`config.mk`:
```
export PLATFORM = asap7
export DESIGN_NAME = ext_mmio_responder
export DESIGN_NICKNAME = d
export VERILOG_FILES = /design/src/rtl/ext_mmio_pkg.sv /design/src/rtl/ext_tx_fifo.sv /design/src/rtl/ext_mmio_responder.sv
export SDC_FILE = /design/constraint.sdc
export NUM_CORES = 1
export LEC_CHECK = 0
export BUFFER_PORTS_ARGS = -buffer_cell BUFx2_ASAP7_75t_R
export CAP_MARGIN = 20
export CORE_UTILIZATION = 45
export CORNER = BC
export DETAILED_ROUTE_END_ITERATION = 8
export PLACE_DENSITY = 0.65
export SETUP_SLACK_MARGIN = 30.0
export SLEW_MARGIN = 20
export SYNTH_ARGS = -nofsm -noshare
export SYNTH_HDL_FRONTEND = slang
export SYNTH_SLANG_ARGS = --single-unit
```
`constraint.sdc`:
```
# times in ps, capacitances in fF
create_clock -name clk -period 590 [get_ports clk]
set_clock_uncertainty 15 [all_clocks]
set_input_delay 118 -clock clk [delete_from_list [all_inputs] [get_ports clk]]
set_output_delay 118 -clock clk [all_outputs]
set_load 0.5 [all_outputs]
```
`src/rtl/ext_mmio_pkg.sv`:
```
// Register map, control/status bit positions and field widths for the
// external-bus MMIO responder.
package ext_mmio_pkg;

  localparam logic [31:0] OFS_GPIO_OUT  = 32'h00;
  localparam logic [31:0] OFS_GPIO_IN   = 32'h04;
  localparam logic [31:0] OFS_TMR_COUNT = 32'h08;
  localparam logic [31:0] OFS_TMR_CTRL  = 32'h0C;
  localparam logic [31:0] OFS_TMR_CMP   = 32'h10;
  localparam logic [31:0] OFS_STATUS    = 32'h14;
  localparam logic [31:0] OFS_TX_DATA   = 32'h18;

  localparam int CTRL_EN          = 0;
  localparam int CTRL_AUTO_RELOAD = 1;
  localparam int CTRL_IRQ_EN      = 2;
  localparam int CTRL_W           = 3;

  localparam int ST_MATCH      = 0;
  localparam int ST_FIFO_FULL  = 1;
  localparam int ST_FIFO_EMPTY = 2;
  localparam int ST_TX_OVF     = 3;
  localparam int ST_CNT_LSB    = 7;
  localparam int ST_CNT_W      = 5;

  localparam int BUS_W = 32;
  localparam int TX_W  = 8;

endpackage

```
`src/rtl/ext_tx_fifo.sv`:
```
// Byte FIFO feeding the TX stream; pointers carry one extra wrap bit so that
// full and empty are distinguishable without a separate counter.
module ext_tx_fifo
  import ext_mmio_pkg::*;
#(
  parameter int DEPTH = 8
) (
  input  logic                   clk,
  input  logic                   rst,
  input  logic                   push,
  input  logic [TX_W-1:0]        push_data,
  input  logic                   pop,
  output logic                   full,
  output logic                   empty,
  output logic [$clog2(DEPTH):0] count,
  output logic [TX_W-1:0]        head
);

  localparam int AW = $clog2(DEPTH);
  localparam logic [AW:0] PTR_ONE = 1;

  logic [AW:0]     wr_ptr_q, wr_ptr_d;
  logic [AW:0]     rd_ptr_q, rd_ptr_d;
  logic [TX_W-1:0] mem_q [DEPTH];
  logic [TX_W-1:0] mem_d [DEPTH];
  logic            push_ok;
  logic            pop_ok;

  assign empty   = (wr_ptr_q == rd_ptr_q);
  assign full    = (wr_ptr_q[AW] != rd_ptr_q[AW]) &&
                   (wr_ptr_q[AW-1:0] == rd_ptr_q[AW-1:0]);
  assign count   = wr_ptr_q - rd_ptr_q;
  assign push_ok = push && !full;
  assign pop_ok  = pop && !empty;
  assign head    = empty ? '0 : mem_q[rd_ptr_q[AW-1:0]];

  always_comb begin
    wr_ptr_d = wr_ptr_q;
    rd_ptr_d = rd_ptr_q;
    mem_d    = mem_q;
    if (push_ok) begin
      mem_d[wr_ptr_q[AW-1:0]] = push_data;
      wr_ptr_d                = wr_ptr_q + PTR_ONE;
    end
    if (pop_ok) begin
      rd_ptr_d = rd_ptr_q + PTR_ONE;
    end
  end

  always_ff @(posedge clk) begin
    if (rst) begin
      wr_ptr_q <= '0;
      rd_ptr_q <= '0;
    end else begin
      wr_ptr_q <= wr_ptr_d;
      rd_ptr_q <= rd_ptr_d;
    end
  end

  // Storage holds data only; emptiness is decided by the pointers.
  always_ff @(posedge clk) begin
    mem_q <= mem_d;
  end

endmodule

```
`src/rtl/ext_mmio_responder.sv`:
```
// Zero-wait-state MMIO responder on the core's external data bus: GPIO,
// compare timer with interrupt, and a byte TX FIFO with valid/ready output.
module ext_mmio_responder
  import ext_mmio_pkg::*;
#(
  parameter logic [31:0] BASE_ADDR  = 32'hFFFF_0000,
  parameter int          OFS_W      = 8,
  parameter int          GPIO_W     = 8,
  parameter int          FIFO_DEPTH = 8
) (
  input  logic              clk,
  input  logic              rst,
  input  logic              ext_write_en,
  input  logic              ext_read_en,
  input  logic [BUS_W-1:0]  ext_addr,
  input  logic [BUS_W-1:0]  ext_write_data,
  output logic [BUS_W-1:0]  ext_read_data,
  input  logic [GPIO_W-1:0] gpio_in,
  output logic [GPIO_W-1:0] gpio_out,
  output logic              tx_valid,
  output logic [TX_W-1:0]   tx_data,
  input  logic              tx_ready,
  output logic              irq
);

  localparam int CW = $clog2(FIFO_DEPTH) + 1;

  logic              in_win;
  logic [31:0]       ofs;
  logic              wr_gpio, wr_cnt, wr_ctrl, wr_cmp, wr_st, wr_tx;
  logic [GPIO_W-1:0] gpio_out_q, gpio_out_d;
  logic [GPIO_W-1:0] gpio_sync1_q, gpio_sync2_q;
  logic [31:0]       tmr_count_q, tmr_count_d;
  logic [31:0]       tmr_cmp_q, tmr_cmp_d;
  logic [CTRL_W-1:0] tmr_ctrl_q, tmr_ctrl_d;
  logic              match_q, match_d;
  logic              ovf_q, ovf_d;
  logic              irq_q, irq_d;
  logic              tmr_hit;
  logic              fifo_full, fifo_empty;
  logic [CW-1:0]     fifo_count;
  logic [31:0]       status;

  assign in_win  = (ext_addr[31:OFS_W] == BASE_ADDR[31:OFS_W]);
  assign ofs     = 32'(ext_addr[OFS_W-1:0]) & ~32'h3;
  assign wr_gpio = ext_write_en && in_win && (ofs == OFS_GPIO_OUT);
  assign wr_cnt  = ext_write_en && in_win && (ofs == OFS_TMR_COUNT);
  assign wr_ctrl = ext_write_en && in_win && (ofs == OFS_TMR_CTRL);
  assign wr_cmp  = ext_write_en && in_win && (ofs == OFS_TMR_CMP);
  assign wr_st   = ext_write_en && in_win && (ofs == OFS_STATUS);
  assign wr_tx   = ext_write_en && in_win && (ofs == OFS_TX_DATA);

  assign tmr_hit = tmr_ctrl_q[CTRL_EN] && (tmr_count_q == tmr_cmp_q);

  always_comb begin
    gpio_out_d  = wr_gpio ? ext_write_data[GPIO_W-1:0] : gpio_out_q;
    tmr_cmp_d   = wr_cmp ? ext_write_data : tmr_cmp_q;
    tmr_ctrl_d  = wr_ctrl ? ext_write_data[CTRL_W-1:0] : tmr_ctrl_q;
    tmr_count_d = tmr_count_q;
    if (tmr_ctrl_q[CTRL_EN]) begin
      tmr_count_d = (tmr_hit && tmr_ctrl_q[CTRL_AUTO_RELOAD]) ? '0 : tmr_count_q + 32'd1;
    end
    if (wr_cnt) begin
      tmr_count_d = ext_write_data;
    end
    // Sticky flags: clear first so a same-cycle set takes priority.
    match_d = match_q;
    if (wr_st && ext_write_data[ST_MATCH]) match_d = 1'b0;
    if (tmr_hit) match_d = 1'b1;
    ovf_d = ovf_q;
    if (wr_st && ext_write_data[ST_TX_OVF]) ovf_d = 1'b0;
    if (wr_tx && fifo_full) ovf_d = 1'b1;
    irq_d = match_d && tmr_ctrl_d[CTRL_IRQ_EN];
  end

  always_ff @(posedge clk) begin
    if (rst) begin
      gpio_out_q   <= '0;
      gpio_sync1_q <= '0;
      gpio_sync2_q <= '0;
      tmr_count_q  <= '0;
      tmr_cmp_q    <= '0;
      tmr_ctrl_q   <= '0;
      match_q      <= 1'b0;
      ovf_q        <= 1'b0;
      irq_q        <= 1'b0;
    end else begin
      gpio_out_q   <= gpio_out_d;
      gpio_sync1_q <= gpio_in;
      gpio_sync2_q <= gpio_sync1_q;
      tmr_count_q  <= tmr_count_d;
      tmr_cmp_q    <= tmr_cmp_d;
      tmr_ctrl_q   <= tmr_ctrl_d;
      match_q      <= match_d;
      ovf_q        <= ovf_d;
      irq_q        <= irq_d;
    end
  end

  ext_tx_fifo #(
    .DEPTH (FIFO_DEPTH)
  ) u_tx_fifo (
    .clk       (clk),
    .rst       (rst),
    .push      (wr_tx),
    .push_data (ext_write_data[TX_W-1:0]),
    .pop       (tx_ready),
    .full      (fifo_full),
    .empty     (fifo_empty),
    .count     (fifo_count),
    .head      (tx_data)
  );

  always_comb begin
    status                = 32'(fifo_count) << ST_CNT_LSB;
    status[ST_MATCH]      = match_q;
    status[ST_FIFO_FULL]  = fifo_full;
    status[ST_FIFO_EMPTY] = fifo_empty;
    status[ST_TX_OVF]     = ovf_q;
  end

  always_comb begin
    ext_read_data = '0;
    if (ext_read_en && in_win) begin
      case (ofs)
        OFS_GPIO_OUT:  ext_read_data = 32'(gpio_out_q);
        OFS_GPIO_IN:   ext_read_data = 32'(gpio_sync2_q);
        OFS_TMR_COUNT: ext_read_data = tmr_count_q;
        OFS_TMR_CTRL:  ext_read_data = 32'(tmr_ctrl_q);
        OFS_TMR_CMP:   ext_read_data = tmr_cmp_q;
        OFS_STATUS:    ext_read_data = status;
        default:       ext_read_data = '0;
      endcase
    end
  end

  assign gpio_out = gpio_out_q;
  assign tx_valid = !fifo_empty;
  assign irq      = irq_q;

endmodule

```
==> results of run 1 <==
## path summary, 6_finish.rpt
kind                            depth (start not counted)                     to  slack (ps)
worst max register to register                          8  u_tx_fifo.wr_ptr_q[3]         199
worst min-delay path                                    1        gpio_sync2_q[7]          17
worst min register to register                          1        gpio_sync2_q[7]          17
worst max-delay path                                    8       ext_read_data[7]         112
## cell usage after synthesis (2+ instances only)
cell type	instances	area, um^2
AND4x1	4	0.4082
OA222x2	12	2.100
AO22x2	2	0.2916
OR2x2	14	1.225
NOR3x1	2	0.3208
NOR2x1	48	4.199
NAND3x1	3	0.4811
AO22x1	35	4.593
AO21x1	35	3.062
AO221x1	2	0.2916
AOI21x1	5	0.5832
FAx1	2	0.4082
BUFx4f	3	0.3499
OAI21x1	10	1.166
OA22x2	25	3.645
AND3x1	17	1.487
AO32x1	8	0.9331
OA211x2	75	8.748
OA21x2	73	7.450
OR3x1	51	4.461
INVx1	88	3.849
OR4x1	18	1.837
OR5x1	7	0.8165
DFFHQNx1	166	48.41
XOR2x2	41	6.576
OAI22x1	3	0.4374
AND2x2	17	1.487
XNOR2x2	10	1.604
BUFx2	56	4.082
BUFx3	12	1.050
NAND2x1	126	11.02
## flip-flops by register name, indices dropped and copies added, names as in the netlist
name,cells
u_tx_fifo.wr_ptr_q,4
gpio_out,8
gpio_sync2_q,8
u_tx_fifo.mem_q,64
u_tx_fifo.rd_ptr_q,4
tmr_cmp_q,32
irq,1
tmr_count_q,32
gpio_sync1_q,8
match_q,1
ovf_q,1
tmr_ctrl_q,3
## power breakdown
part	switching (W)	total, W	internal [W]
combinational	0.0000162	0.0000278	0.0000116
clock	0.000174	0.000376	0.000203
sequential	0.000000764	0.000426	0.000425
total	0.000190	0.000830	0.000639
## metal layers
metal / part of all wire (%) / track usage (%) / vias to the layer above / wire [um]
M2: 44 / 25.17 / 5129 / 1286
M3: 44 / 17.29 / 504 / 1286
M5: 1.9 / 1.908 / 0 / 56
M1: - / - / 3568 / -
M7: 0 / 0 / - / 0
M4: 9.2 / 3.063 / 67 / 268
M6: 0 / 0 / 0 / 0
## cell type report
| class | count | area [um^2] | share of cell area (%) |
|---|---|---|---|
| multi-input combinational | 652 | 70.89 | 50.05 |
| sequential | 166 | 48.41 | 34.18 |
| timing repair buffer | 131 | 9.710 | 6.856 |
| clock buffer | 22 | 4.141 | 2.924 |
| inverter | 88 | 3.849 | 2.718 |
| tap | 124 | 3.616 | 2.553 |
| clock inverter | 9 | 1.021 | 0.7206 |
## cells by family after synthesis
family          after synthesis
compound gates              288
xor+xnor                     52
fa+ha+maj                     2
buf+inv                     159
flops                       166
simple gates                310
## metrics by stage
step	instances	hold slack [ps]	utilization, %	instance area, um^2	total power [W]
floorplan	977	17.84	-	128.6	0.0004539
global placement	1161	18.03	48.39	136.5	0.0004679
detailed placement	1161	18.07	48.39	136.5	0.0004680
CTS	1192	15.09	50.22	141.6	0.0008328
global route	1192	18.32	50.22	141.6	0.0008450
finish	1192	16.76	50.22	141.6	0.0008298
==> flow_summary.yaml, run 1 <==
status:
  status: "finished, final reports clean"
placed_design:
  numPortBuffers: 124
  preCtsSetupSlack_ps: 113.8
  dp_hpwl_um: 2025
  place.gp.congestion: 0.5785
routing:
  dr.pass1.iters: 4
  routed_wl_um: 2898
  ant_nets: 0
  first_iter_violations: 209
  dr_total_vias: 9268
  wire_per_inst_um: 2.431
  route.detailed.drc: 0
  via_per_inst: 7.775
logic_synthesis:
  synth_comb_area_leader: "compound AO/OA/AOI/OAI gates"
  synth_cell_types: 38
  mappedNetlistNets: 1056
  synthArstFlopShare_pct: 0
  synth_compound_area_share_pct: 26.33
  syn-cell-area_um2: 128.6
  synthFlopType: "DFFHQNx1"
  seq_area_frac_synth_pct: 37.63
  yosys_warnings: 1
  synthSimpleGateAreaFrac_pct: 21.97
  synthAdderAreaFrac_pct: 0.3174
  avgSynthCellArea_um2: 0.1317
  syn_inst: 977
  synthXorXnorAreaFrac_pct: 6.495
  ys_ff_latch: 166
global_route:
  grt_pass1_vias: 8223
  grt_max_degree: 74
  overflow: 0
  grt_pass1_wl_um: 4396
  grt_usage_pct: 9.666
worst_setup_path:
  cp_max_fo: 31
  cp-startpoint: "ext_addr[18]"
  required_ps: 457
  cp_num_buf_inv: 2
  crit_path_top_delay_cell: "OR2x2"
  worstPathCellList: "BUFx2, AND4x1, NAND2x1, OR3x1, OR3x1, OR2x2, AOI21x1, BUFx2"
  worst_setup_path_start_kind: "primary input"
  r2r_start: "u_tx_fifo.rd_ptr_q[0]"
  crit_type: "primary input to output port"
  crit_family: "simple AND/OR/NAND/NOR gates"
  critPathArrivalTime_ps: 345
  crit_path_end_kind: "output port"
  max_stage_delay_ps: 56
sta:
  drv_slew: 0
  worstMarginPinSlew_ps: 147.2
  finalCritPeriodShare_pct: 81.06
  rsz0062_at_grt: "no"
  finalSetupTns_ps: 0
  fmax_mhz: 2091
  slew_headroom_pct: 54.01
  setup_ws_ps: 111.8
  hold_viol_final: 0
  setup_viol: 0
  fin_crit_ps: 478.2
clock_tree:
  ctsResizeCount: 0
  htreeDepth: 4
  hold_buffers: 0
  clk_latency_ps: 64
  cts_tree: "built"
  postCtsSetupRepairBufs: 0
  cts.sinks: 166
  cts_buffer_depth: 2
  cts_buffers: 17
  cts_root_buf: "BUFx4"
  clk_pin_slew_worst_paths_ps: 12
layout:
  layout_commonest_cell: "DFFHQNx1"
  diodes: 0
  fillCellCount: 1501
  drive_gt1_share_pct: 40.73
  fin_nets: 1135
  area_growth_pct: 10.11
  final_cell_mix: "DFFHQNx1, NAND2x1, BUFx2"
power_and_ir_drop:
  p_leak_nw: 96.02
  vdd_drop_max_uv: 2406
  power.density_nw_per_um2: 5859
floorplanning:
  fp.coreArea_um2: 282.0
  rows: 62
  die_w_um: 18.91
  dieArea_um2: 357.4
  boundaryPins: 127
  die_y_um: 18.91
  initial_core_util_pct: 45.61
hold_path:
  worstHoldStart: "gpio_sync1_q[7]"
  hold_class: "register to register"
job:
  cap_violations: 0
(Power assumes the default switching activity.)
==> run 2, diff against run 1 <==
clock period = 490 ps   (was 590 ps; I/O delays follow)
==> flow_summary.yaml, run 2 (synthesis gave the netlist of run 1 again) <==
layout:
  diodes: 0
  finalInstanceArea_um2: 143.0
  reg_top3: "u_tx_fifo.mem_q x64, tmr_cmp_q x32, tmr_count_q x32"
  fin_nets: 1138
  final_cell_mix: "DFFHQNx1, NAND2x1, BUFx2"
  drive_gt1_share_pct: 40.95
  layout_commonest_cell: "DFFHQNx1"
  largest_register_ff_count: 64
  largest_register: "u_tx_fifo.mem_q"
  area_growth_pct: 11.18
power_and_ir_drop:
  vdd_drop_max_uv: 2587
  power.density_nw_per_um2: 7313
  p_leak_nw: 97.34
  power.total_w: 0.001046
clock_tree:
  cts_tree: "built"
  cts_buffer_depth: 2
  clk_pin_slew_worst_paths_ps: 13
  cts.sinks: 166
  ctsResizeCount: 0
  cts_buffers: 17
  clk_latency_ps: 65
  cts_root_buf: "BUFx4"
  hold_buffers: 0
  postCtsSetupRepairBufs: 0
  htreeDepth: 4
placed_design:
  place.gp.congestion: 0.5942
  dp_hpwl_um: 2103
  place_area_um2: 136.8
  numPortBuffers: 124
floorplanning:
  initial_core_util_pct: 45.61
  rows: 62
  fp.coreArea_um2: 282.0
  die_w_um: 18.91
  die_y_um: 18.91
  dieArea_um2: 357.4
  boundaryPins: 127
worst_setup_path:
  cp_max_fo: 15
  crit_path_end_kind: "output port"
  crit_type: "register to output port"
  worst_setup_path_start_kind: "register"
  required_ps: 377
  critPathArrivalTime_ps: 319
routing:
  routed_wl_um: 2955
  dr_total_vias: 9401
  dr.pass1.iters: 4
  wire_per_inst_um: 2.471
  first_iter_violations: 214
  via_per_inst: 7.860
  route.detailed.drc: 0
  ant_nets: 0
global_route:
  overflow: 0
  grt_pass1_vias: 8277
  grt_max_degree: 53
  grt_pass1_wl_um: 4492
  grt_usage_pct: 9.924
sta:
  drv_slew: 0
  setup_viol: 0
  worstMarginPinSlew_ps: 124.0
  fmax_mhz: 2315
  rsz0062_at_grt: "no"
  hold_viol_final: 0
  slew_headroom_pct: 61.26
  finalSetupTns_ps: 0
  fin_crit_ps: 432.0
  finalCritPeriodShare_pct: 88.17
job:
  cap_violations: 0
hold_path:
  hold_class: "register to register"
status:
  status: "finished, final reports clean"
==> run 2: changes by cell type in the layout (fill, tap and decap cells not counted), sizes merged <==
cell,previous run,this run
BUF,153,154
CKINVDC,1,3
INV,96,97
==> run 2: stage by stage <==
step | hold slack [ps] | std cells | setup slack (ps) | utilization [%]
2_1_floorplan | 17.84 | 977 | 126.5 | -
3_3_place_gp | 18.24 | 1164 | 70.75 | 48.50
3_5_place_dp | 18.14 | 1164 | 69.68 | 48.50
4_1_cts | 17.27 | 1196 | 56.22 | 50.70
5_1_grt | 18.88 | 1196 | 44.52 | 50.70
6_report | 16.87 | 1196 | 57.97 | 50.70
==> run 2: worst max-delay path, cell delays in order (launching register included) <==
cell	delay (ps)
DFFHQNx1	73
INVx1	33
NAND2x1	19
FAx1	16
INVx1	14
FAx1	39
OA222x2	34
NOR2x1	8
BUFx2	17
==> run 2: final cells by class <==
class,count,area (um^2)
clock buffer,20,4.316
fill,1490,139.0
clock inverter,12,1.895
multi-input combinational,652,70.89
inverter,88,3.849
sequential,166,48.41
timing repair buffer,134,10.03
tap,124,3.616
==> run 2: worst paths after layout <==
kind | cells after the start | slack, ps | end | from
max | 8 | 58 | ext_read_data[9] | u_tx_fifo.rd_ptr_q[0]
min | 1 | 17 | gpio_sync2_q[5] | gpio_sync1_q[5]
max reg2reg | 7 | 131 | u_tx_fifo.wr_ptr_q[3] | u_tx_fifo.rd_ptr_q[0]
min reg2reg | 1 | 17 | gpio_sync2_q[5] | gpio_sync1_q[5]
==> run 2: power breakdown <==
| part | switching, W | internal (W) | total, W |
|---|---|---|---|
| sequential | 0.000000909 | 0.000511 | 0.000512 |
| clock | 0.000231 | 0.000269 | 0.000500 |
| combinational | 0.0000196 | 0.0000140 | 0.0000337 |
| total | 0.000251 | 0.000795 | 0.00105 |
==> run 2: routing by layer <==
layer | GRT usage, % | routed length (um) | up-vias
M1 | - | - | 3575
M4 | 3.432 | 293 | 68
M2 | 24.99 | 1272 | 5193
M6 | 0 | 0 | 0
M5 | 1.885 | 54 | 0
M7 | 0 | 0 | -
M3 | 18.30 | 1335 | 565
